--- config.mk ---
export PLATFORM = asap7
export DESIGN_NAME = jr_hazard_ctrl_flat
export DESIGN_NICKNAME = d
export VERILOG_FILES = /design/src/rtl/jr_hazard_ctrl_pkg.sv /design/src/rtl/jr_hazard_ctrl_if.sv /design/src/rtl/jr_fwd_sel.sv /design/src/rtl/jr_hazard_ctrl.sv /design/src/flat_wrapper.sv
export SDC_FILE = /design/constraint.sdc
export NUM_CORES = 1
export LEC_CHECK = 0
export ABC_AREA = 1
export BUFFER_PORTS_ARGS = -buffer_cell BUFx2_ASAP7_75t_R
export CAP_MARGIN = 40
export CORE_MARGIN = 1
export CORE_UTILIZATION = 50
export CORNER = TC
export DETAILED_ROUTE_END_ITERATION = 7
export GPL_ROUTABILITY_DRIVEN = 0
export GPL_TIMING_DRIVEN = 0
export MAX_ROUTING_LAYER = M5
export PLACE_DENSITY_LB_ADDON = 0.15
export SLEW_MARGIN = 20
export SYNTH_ARGS = -nofsm -noshare
export SYNTH_HDL_FRONTEND = slang
export SYNTH_SLANG_ARGS = --single-unit
--- constraint.sdc ---
# times in ps, capacitances in fF
create_clock -name clk -period 260 [get_ports clk]
set_input_delay 13 -clock clk [delete_from_list [all_inputs] [get_ports clk]]
set_output_delay 13 -clock clk [all_outputs]
set_load 5 [all_outputs]
--- src/rtl/jr_hazard_ctrl_pkg.sv ---
// Shared types for the jr hazard controller: FSM state encoding and
// jump-register forward-select codes.
package jr_hazard_ctrl_pkg;

    typedef enum logic [1:0] {
        IDLE = 2'b00,
        WAIT = 2'b01,
        FIRE = 2'b10
    } jrState_t;

    localparam logic [1:0] FWD_RF   = 2'b00;
    localparam logic [1:0] FWD_ALUM = 2'b01;
    localparam logic [1:0] FWD_WB   = 2'b10;

endpackage

--- src/rtl/jr_hazard_ctrl_if.sv ---
// Pipeline-side signals of the jr hazard controller: D/E/M/W writer info in,
// stall/flush/forward/redirect controls out.
interface jr_hazard_ctrl_if;

    logic       IfjrD;
    logic [4:0] RsD;
    logic       RegWriteE;
    logic       MemtoRegE;
    logic [4:0] RdE;
    logic       RegWriteM;
    logic       MemtoRegM;
    logic [4:0] RdM;
    logic       RegWriteW;
    logic [4:0] RdW;

    logic       StallF;
    logic       StallD;
    logic       FlushE;
    logic [1:0] ForwardJrD;
    logic       JumpReg;
    logic       TimeoutErr;

    modport master (
        output IfjrD, RsD, RegWriteE, MemtoRegE, RdE,
               RegWriteM, MemtoRegM, RdM, RegWriteW, RdW,
        input  StallF, StallD, FlushE, ForwardJrD, JumpReg, TimeoutErr
    );

    modport slave (
        input  IfjrD, RsD, RegWriteE, MemtoRegE, RdE,
               RegWriteM, MemtoRegM, RdM, RegWriteW, RdW,
        output StallF, StallD, FlushE, ForwardJrD, JumpReg, TimeoutErr
    );

endinterface

--- src/rtl/jr_fwd_sel.sv ---
// Combinational hazard detect and forward-source select for the jr target,
// with register $0 never treated as a dependency.
module jr_fwd_sel
    import jr_hazard_ctrl_pkg::*;
(
    input  logic       IfjrD,
    input  logic [4:0] RsD,
    input  logic       RegWriteE,
    input  logic [4:0] RdE,
    input  logic       RegWriteM,
    input  logic       MemtoRegM,
    input  logic [4:0] RdM,
    input  logic       RegWriteW,
    input  logic [4:0] RdW,
    output logic       Hazard,
    output logic [1:0] ForwardJrD
);

    logic rsLive;

    assign rsLive = IfjrD && (RsD != 5'd0);

    // E results are never ready in D; M load data only arrives in W.
    assign Hazard = rsLive &&
                    ((RegWriteE && (RdE == RsD)) ||
                     (RegWriteM && MemtoRegM && (RdM == RsD)));

    always_comb begin
        ForwardJrD = FWD_RF;
        if (rsLive) begin
            if (RegWriteM && !MemtoRegM && (RdM == RsD)) begin
                ForwardJrD = FWD_ALUM;
            end else if (RegWriteW && (RdW == RsD)) begin
                ForwardJrD = FWD_WB;
            end
        end
    end

endmodule

--- src/rtl/jr_hazard_ctrl.sv ---
// Decode-stage jr sequencer: stalls on RAW hazards, then redirects with the
// forwarded target. JR_STATS_EN adds jr and stall statistics counters.
//
// state | meaning
// IDLE  | no jr pending; a clean jr fires at once
// WAIT  | jr stalled in D until its rs producer is forwardable
// FIRE  | redirect issued last cycle; behaves like IDLE for a back-to-back jr
module jr_hazard_ctrl
    import jr_hazard_ctrl_pkg::*;
#(
    parameter int MAX_STALL = 4,
    parameter int CNT_W     = 16
) (
    input  logic                clk,
    input  logic                reset,
    jr_hazard_ctrl_if.slave     bus
`ifdef JR_STATS_EN
    ,
    output logic [CNT_W-1:0]    JrCount,
    output logic [CNT_W-1:0]    StallCount
`endif
);

    localparam logic [3:0] STALL_TC = 4'(MAX_STALL);

    jrState_t   state;
    jrState_t   stateNext;
    logic [3:0] stallCnt;
    logic [3:0] stallCntNext;
    logic       timeoutErr;
    logic       hazard;
    logic [1:0] fwdSel;
    logic       stall;
    logic       jumpReg;

    jr_fwd_sel uFwdSel (
        .IfjrD      (bus.IfjrD),
        .RsD        (bus.RsD),
        .RegWriteE  (bus.RegWriteE),
        .RdE        (bus.RdE),
        .RegWriteM  (bus.RegWriteM),
        .MemtoRegM  (bus.MemtoRegM),
        .RdM        (bus.RdM),
        .RegWriteW  (bus.RegWriteW),
        .RdW        (bus.RdW),
        .Hazard     (hazard),
        .ForwardJrD (fwdSel)
    );

    always_comb begin
        stateNext    = state;
        stallCntNext = stallCnt;
        stall        = 1'b0;
        jumpReg      = 1'b0;
        case (state)
            WAIT: begin
                if (!bus.IfjrD) begin
                    stateNext    = IDLE;
                    stallCntNext = 4'd0;
                end else if (hazard) begin
                    stall = 1'b1;
                    if (stallCnt != 4'd15) stallCntNext = stallCnt + 4'd1;
                end else begin
                    jumpReg      = 1'b1;
                    stateNext    = FIRE;
                    stallCntNext = 4'd0;
                end
            end
            default: begin
                if (bus.IfjrD && hazard) begin
                    stall     = 1'b1;
                    stateNext = WAIT;
                end else if (bus.IfjrD) begin
                    jumpReg   = 1'b1;
                    stateNext = FIRE;
                end else begin
                    stateNext = IDLE;
                end
            end
        endcase
    end

    always_ff @(posedge clk) begin
        if (!reset) begin
            state      <= IDLE;
            stallCnt   <= 4'd0;
            timeoutErr <= 1'b0;
        end else begin
            state    <= stateNext;
            stallCnt <= stallCntNext;
            if (stallCntNext == STALL_TC) timeoutErr <= 1'b1;
        end
    end

    assign bus.StallF     = stall;
    assign bus.StallD     = stall;
    assign bus.FlushE     = stall;
    assign bus.JumpReg    = jumpReg;
    assign bus.ForwardJrD = fwdSel;
    assign bus.TimeoutErr = timeoutErr;

`ifdef JR_STATS_EN
    always_ff @(posedge clk) begin
        if (!reset) begin
            JrCount    <= '0;
            StallCount <= '0;
        end else begin
            if (jumpReg) JrCount    <= JrCount + CNT_W'(1);
            if (stall)   StallCount <= StallCount + CNT_W'(1);
        end
    end
`endif

endmodule

--- src/flat_wrapper.sv ---
// flat-port wrapper written by rule: the top's interface ports become plain ports
module jr_hazard_ctrl_flat import jr_hazard_ctrl_pkg::*;
#(
    parameter int MAX_STALL = 4,
    parameter int CNT_W     = 16
)
  (clk, reset, bus_IfjrD, bus_RsD, bus_RegWriteE, bus_MemtoRegE, bus_RdE, bus_RegWriteM, bus_MemtoRegM, bus_RdM, bus_RegWriteW, bus_RdW, bus_StallF, bus_StallD, bus_FlushE, bus_ForwardJrD, bus_JumpReg, bus_TimeoutErr);
  jr_hazard_ctrl_if bus_i ();
  input  logic clk;
  input  logic reset;
  input wire logic [$bits(bus_i.IfjrD)-1:0] bus_IfjrD;
  input wire logic [$bits(bus_i.RsD)-1:0] bus_RsD;
  input wire logic [$bits(bus_i.RegWriteE)-1:0] bus_RegWriteE;
  input wire logic [$bits(bus_i.MemtoRegE)-1:0] bus_MemtoRegE;
  input wire logic [$bits(bus_i.RdE)-1:0] bus_RdE;
  input wire logic [$bits(bus_i.RegWriteM)-1:0] bus_RegWriteM;
  input wire logic [$bits(bus_i.MemtoRegM)-1:0] bus_MemtoRegM;
  input wire logic [$bits(bus_i.RdM)-1:0] bus_RdM;
  input wire logic [$bits(bus_i.RegWriteW)-1:0] bus_RegWriteW;
  input wire logic [$bits(bus_i.RdW)-1:0] bus_RdW;
  output wire logic [$bits(bus_i.StallF)-1:0] bus_StallF;
  output wire logic [$bits(bus_i.StallD)-1:0] bus_StallD;
  output wire logic [$bits(bus_i.FlushE)-1:0] bus_FlushE;
  output wire logic [$bits(bus_i.ForwardJrD)-1:0] bus_ForwardJrD;
  output wire logic [$bits(bus_i.JumpReg)-1:0] bus_JumpReg;
  output wire logic [$bits(bus_i.TimeoutErr)-1:0] bus_TimeoutErr;
  assign bus_i.IfjrD = bus_IfjrD;
  assign bus_i.RsD = bus_RsD;
  assign bus_i.RegWriteE = bus_RegWriteE;
  assign bus_i.MemtoRegE = bus_MemtoRegE;
  assign bus_i.RdE = bus_RdE;
  assign bus_i.RegWriteM = bus_RegWriteM;
  assign bus_i.MemtoRegM = bus_MemtoRegM;
  assign bus_i.RdM = bus_RdM;
  assign bus_i.RegWriteW = bus_RegWriteW;
  assign bus_i.RdW = bus_RdW;
  assign bus_StallF = bus_i.StallF;
  assign bus_StallD = bus_i.StallD;
  assign bus_FlushE = bus_i.FlushE;
  assign bus_ForwardJrD = bus_i.ForwardJrD;
  assign bus_JumpReg = bus_i.JumpReg;
  assign bus_TimeoutErr = bus_i.TimeoutErr;
  jr_hazard_ctrl #(.MAX_STALL(MAX_STALL), .CNT_W(CNT_W)) u_core (.clk(clk), .reset(reset), .bus(bus_i));
endmodule
==> run metrics, run 1 <==
Tot Pwr=95.98 uW; M2 wire length=85 um; Crit path arrival time=248 ps; synthesized flop and latch total=7; core area=22.06 um2; number of global-route vias before repair=948; Post-CTS Setup Bufs=0; clk_skew=1.731 ps; relative slew slack=0.8482; final setup vio count=0; critical path capture point=u_core.bus.TimeoutErr; placed insts=165; full die area=46.84 um2; drt wl/cell=1.158 um; CP endpoint kind=register; Reg2Reg Launch Point=u_core.stallCnt[0]; # DRC=0; Die X=6.844 um; Starting Density=0.5320; critical path fanouts, max=3; Fillers=136; Root Buffer=BUFx2; Overall Global Routing Usage=0.07381; R2R depth=8; n_diodes=0; total nets after synthesis=128; post-synthesis cell count=100; largest family of logic cells by synthesized area=simple AND/OR/NAND/NOR gates; flop2flop setup slack=43 ps; crit path kind=reg2reg; adder-cell share of the synthesized area=0; share of post-route cells with drive strength above 1=0.5328; Worst-path clk slew=15 ps; first drt pass iteration count=2; nets@finish=166; actual slew at the worst max-slew pin=48.58 ps; status=finished, final reports clean; Routed WL=198 um; Fin. Hold Viols=0; worst hold path class=in2reg; Netlist cell types=27; Final Cycle Share=0.8328; count of input and output buffers=31; H-tree Lvls=1; CTS sink count=7; RSZ-0062 raised after global routing=no; leak pwr=0.01318 uW; # rows=17; # IOs=35; post-synthesis sequential area ratio=0.1739; largest cells by area after synthesis=DFFHQNx1 (17%), XNOR2x2 (16%), INVx1 (6.7%); first-pass GRT wire length=362 um; post_cts resized=0; pwr/cell area=6222 mW/mm2; CTS tree=done; M4 WL post-DR=9 um; Worst setup startpoint=u_core.stallCnt[0]; critical path startpoint category=register; Synth Cell Area=11.74 um2; Slew Limit Fails=0; peak supply drop=1.654 mV; Hold Buf Count CTS=2; Vert. Die Dim=6.844 um; Mapped Avg Cell Area=0.1174 um2; hold_ws=3.113 ps; initial drt markers=6; grt ovf=0; largest net degree at the start of global routing=7; vias=862; DP HPWL=189.3 um; Worst-Skew Late Latency=37 ps; Tmin final=216.5 ps; CTS buffer count=3; simple-gate share of the synthesized area=0.3379; Routed M3 length=89 um; reg2reg end=u_core.bus.TimeoutErr; post-synthesis compound-gate area fraction=0.1565; area leader, netlist=DFFHQNx1; Synth top area share=0.1739; DR vias/cell=5.041; deepest clock path buffer count=2; XOR/XNOR share of the synthesized area=0.2199; setup tns final=0 ps; area delta synth->final=31.43%; antenna viol nets, final=0; fmax=4.618 GHz; Synthesis Warnings=1; worst endpoint required time=291 ps; max cap viols=0; Non-Filler Instances=171
through the flow:
step           utilization  cell area [um2]  setup slack [ps]
2_1_floorplan            -            11.74             35.29
3_3_place_gp        0.6794            14.99             23.99
3_5_place_dp        0.6794            14.99             21.44
4_1_cts             0.6993            15.43             43.45
5_1_grt             0.6993            15.43             34.84
6_report            0.6993            15.43             43.46
sequential cells by signal, indices dropped and copies added, names as in the netlist:
register,count
u_core.state,2
u_core.stallCnt,4
u_core.bus.TimeoutErr,1
cell type report:
type	instances	area, um2	share of cell area
Timing Repair Buffer	33	2.406	0.1560
Clock buffer	4	0.2916	0.01890
Tap cell	34	0.9914	0.06427
Buffer	4	0.4082	0.02647
Inverter	20	0.9040	0.05860
Multi-Input combinational cell	69	8.384	0.5435
Sequential cell	7	2.041	0.1323
cell usage in the layout, fill, tap and decap left out, types with 3 or more instances in the layout:
| cell | instances |
|---|---|
| AND2x2 | 6 |
| AO21x1 | 4 |
| AOI21x1 | 3 |
| BUFx2 | 39 |
| DFFHQNx1 | 7 |
| INVx1 | 18 |
| NAND2x1 | 5 |
| NAND2x2 | 3 |
| NAND3x1 | 3 |
| NOR2x1 | 8 |
| NOR3x1 | 3 |
| OA21x2 | 4 |
| OAI21x1 | 5 |
| XNOR2x2 | 12 |
| XOR2x2 | 3 |
metal layers:
metal / part of all wire / vias up / global-route usage
M1: - / 381 / -
M2: 0.43 / 419 / 0.1285
M3: 0.45 / 46 / 0.1067
M4: 0.045 / 16 / 0.01286
M5: 0.066 / 0 / 0.02977
M6: 0 / 0 / -
M7: 0 / - / -
worst min path at each step:
stage          slack, ps       from                  to  cells after the start
2_1_floorplan         16  bus_IfjrD     u_core.state[1]                      1
3_3_place_gp          38  bus_IfjrD     u_core.state[1]                      2
3_5_place_dp          38  bus_IfjrD     u_core.state[1]                      2
4_1_cts                3      reset  u_core.stallCnt[1]                      2
5_1_grt                2      reset  u_core.stallCnt[3]                      2
6_report               3      reset  u_core.stallCnt[1]                      2
worst max-delay path, stage by stage, from the launching register on:
cell	delay [ps]
DFFHQNx1	59
INVx1	21
AND3x1	30
INVx1	14
OA21x2	26
AOI21x1	19
NOR2x1	16
NAND2x1	14
AOI21x1	10
power by group:
group          switching, uW  internal, uW
clock                   11.5          15.5
combinational           16.9          19.6
sequential             0.200          32.3
cells by family after synthesis:
logic type,after synthesis
compound gates,17
simple gates,36
buf+inv,24
flops,7
xor+xnor,16
synth_stat cells:
master / count
INVx1: 18
XNOR2x2: 12
NOR2x1: 8
DFFHQNx1: 7
AND2x2: 6
NAND2x1: 5
OAI21x1: 5
AO21x1: 4
OA21x2: 4
AOI21x1: 3
NAND2x2: 3
NAND3x1: 3
NOR3x1: 3
XOR2x2: 3
AND3x1: 2
BUFx2: 2
INVx2: 2
AND4x1: 1
AND5x1: 1
AOI22x1: 1
BUFx4f: 1
BUFx6f: 1
NOR2x2: 1
OR2x6: 1
OR3x1: 1
OR4x1: 1
XOR2x1: 1
Note: power is estimated with default switching activity, not from simulation.
==> run 2: changes to the inputs <==
- clock period: 260 -> 220 ps (I/O delays scaled with it)
==> run metrics, run 2 (synthesized netlist as in run 1, its figures left out) <==
status=finished, final reports clean (unchanged); flop2flop setup slack=9 ps (was 43 ps); R2R depth=8 (unchanged); leak pwr=0.01346 uW (was 0.01318 uW); Reg area=2.041 um2 (unchanged); CTS sink count=7 (unchanged); DP HPWL=190.1 um (was 189.3 um); WHS Path Cells=3 (was 2); Worst Min Path Start=reset (unchanged); critical path startpoint category=register (unchanged); post_cts resized=0 (unchanged); Crit path arrival time=243 ps (was 248 ps); clk_skew=1.903 ps (was 1.731 ps); first-pass GRT wire length=357 um (was 362 um); full die area=46.84 um2 (unchanged); antenna viol nets, final=0 (unchanged); actual slew at the worst max-slew pin=49.31 ps (was 48.58 ps); count of input and output buffers=31 (unchanged); max cap viols=0 (unchanged); M4 WL post-DR=10 um (was 9 um); nets@finish=168 (was 166); Tmin final=210.8 ps (was 216.5 ps); largest net degree at the start of global routing=7 (unchanged); Worst-path clk slew=15 ps (about the same); M2 wire length=85 um (unchanged); # DRC=0 (unchanged); most frequent cells in the layout=BUFx2 (40), INVx1 (18), XNOR2x2 (12), NOR2x1 (8), DFFHQNx1 (7) (was BUFx2 (39), INVx1 (18), XNOR2x2 (12), NOR2x1 (8), DFFHQNx1 (7)); core area=22.06 um2 (unchanged); RSZ-0062 raised after global routing=no (unchanged); DR vias/cell=5.098 (was 5.041); worst hold path class=in2reg (unchanged); pwr/cell area=7340 mW/mm2 (was 6222 mW/mm2); # rows=17 (unchanged); Slew Limit Fails=0 (unchanged); # IOs=35 (unchanged); fin area=15.59 um2 (was 15.43 um2); Routed M3 length=88 um (was 89 um); Fillers=132 (was 136); fmax=4.743 GHz (was 4.618 GHz); CTS buffer count=3 (unchanged); hold path endpoint=u_core.stallCnt[3] (was u_core.stallCnt[1]); drt wl/cell=1.168 um (was 1.158 um); crit path kind=reg2reg (unchanged); area delta synth->final=32.79% (was 31.43%); vias=882 (was 862); CP endpoint kind=register (unchanged); initial drt markers=3 (was 6); relative slew slack=0.8459 (was 0.8482); Final Cycle Share=0.9584 (was 0.8328); Fin. Hold Viols=0 (unchanged); Reg2Reg Launch Point=u_core.stallCnt[1] (was u_core.stallCnt[0]); Die X=6.844 um (unchanged); Vert. Die Dim=6.844 um (unchanged); deepest clock path buffer count=2 (unchanged); H-tree Lvls=1 (unchanged); Post-DP Area=14.99 um2 (unchanged); first drt pass iteration count=2 (unchanged); most common cell after layout, fill and taps aside=BUFx2 (unchanged); reg2reg end=u_core.bus.TimeoutErr (unchanged); peak supply drop=2.190 mV (was 1.654 mV); critical path fanouts, max=3 (unchanged); setup tns final=0 ps (unchanged); final setup vio count=0 (unchanged); Biggest register=u_core.stallCnt (unchanged); hold_ws=17.08 ps (was 3.113 ps); Root Buffer=BUFx2 (unchanged); multi-input combinational cell area=8.384 um2 (unchanged); number of global-route vias before repair=923 (was 948); CTS tree=done (unchanged); worst endpoint required time=252 ps (was 291 ps); Worst-Skew Late Latency=37 ps (about the same); Final WS setup=9.154 ps (was 43.46 ps); n_diodes=0 (unchanged); Overall Global Routing Usage=0.07420 (was 0.07381); dpl ws=-16.20 ps (was 21.44 ps); share of post-route cells with drive strength above 1=0.5396 (was 0.5328); grt ovf=0 (unchanged); Routed WL=202 um (was 198 um); Starting Density=0.5320 (unchanged); Largest register FFs=4 (unchanged)
[run 2: cell types whose count changed in the layout (fill, tap and decap cells not counted), sizes merged]
cell and delta:
BUF +2
[run 2: cell type report]
| type | instances | area share |
|---|---|---|
| well taps | 34 | 0.06361 |
| clock buffers | 4 | 0.01871 |
| multi-input cells | 69 | 0.5379 |
| plain buffers | 4 | 0.02619 |
| inverters | 20 | 0.05800 |
| flip-flops and latches | 7 | 0.1310 |
| repair buffers | 35 | 0.1646 |
[run 2: routing by layer]
| metal | up-vias | share of wire | GRT usage |
|---|---|---|---|
| M1 | 386 | - | - |
| M2 | 432 | 0.42 | 0.1262 |
| M3 | 44 | 0.44 | 0.1041 |
| M4 | 20 | 0.050 | 0.01286 |
| M5 | 0 | 0.089 | 0.03765 |
| M6 | 0 | 0 | - |
| M7 | - | 0 | - |
[run 2: worst max-delay path, stage by stage (launching register included)]
cell      delay, ps
DFFHQNx1         60
INVx1            18
AND3x1           29
INVx1            14
OA21x2           26
AOI21x1          18
NOR2x1           15
NAND2x1          14
AOI21x1          10
[run 2: worst max path at each step]
stage	cells past startpoint	end	from	slack [ps]
after CTS	8	u_core.bus.TimeoutErr	u_core.stallCnt[0]	6
after global routing	8	u_core.bus.TimeoutErr	u_core.stallCnt[1]	0.4
after detailed placement	11	u_core.bus.TimeoutErr	bus_RsD[1]	-16
final	8	u_core.bus.TimeoutErr	u_core.stallCnt[1]	9
after floorplan	10	u_core.bus.TimeoutErr	bus_RsD[3]	-3
after global placement	11	u_core.bus.TimeoutErr	bus_RsD[1]	-14
[run 2: repair_timing]
action / in CTS / in global routing
endpoints found under the setup margin: 0 / 1
hold endpoints to repair: 1 / 1
hold buffers: 2 / 1
setup buffers: 0 / 1
[run 2: stage by stage]
step	total power (uW)	utilization	instances
after floorplan	69.89	-	100
after global placement	81.88	0.6794	165
after detailed placement	82.56	0.6794	165
after CTS	114.4	0.6993	171
after global routing	118.1	0.7065	173
final	114.4	0.7065	173
[run 2: power breakdown]
part           total [uW]  internal [uW]  switching (uW)
registers            38.4           38.1           0.242
clock network        32.4           18.3            14.1
logic                43.6           23.4            20.2
total                 114           79.8            34.5
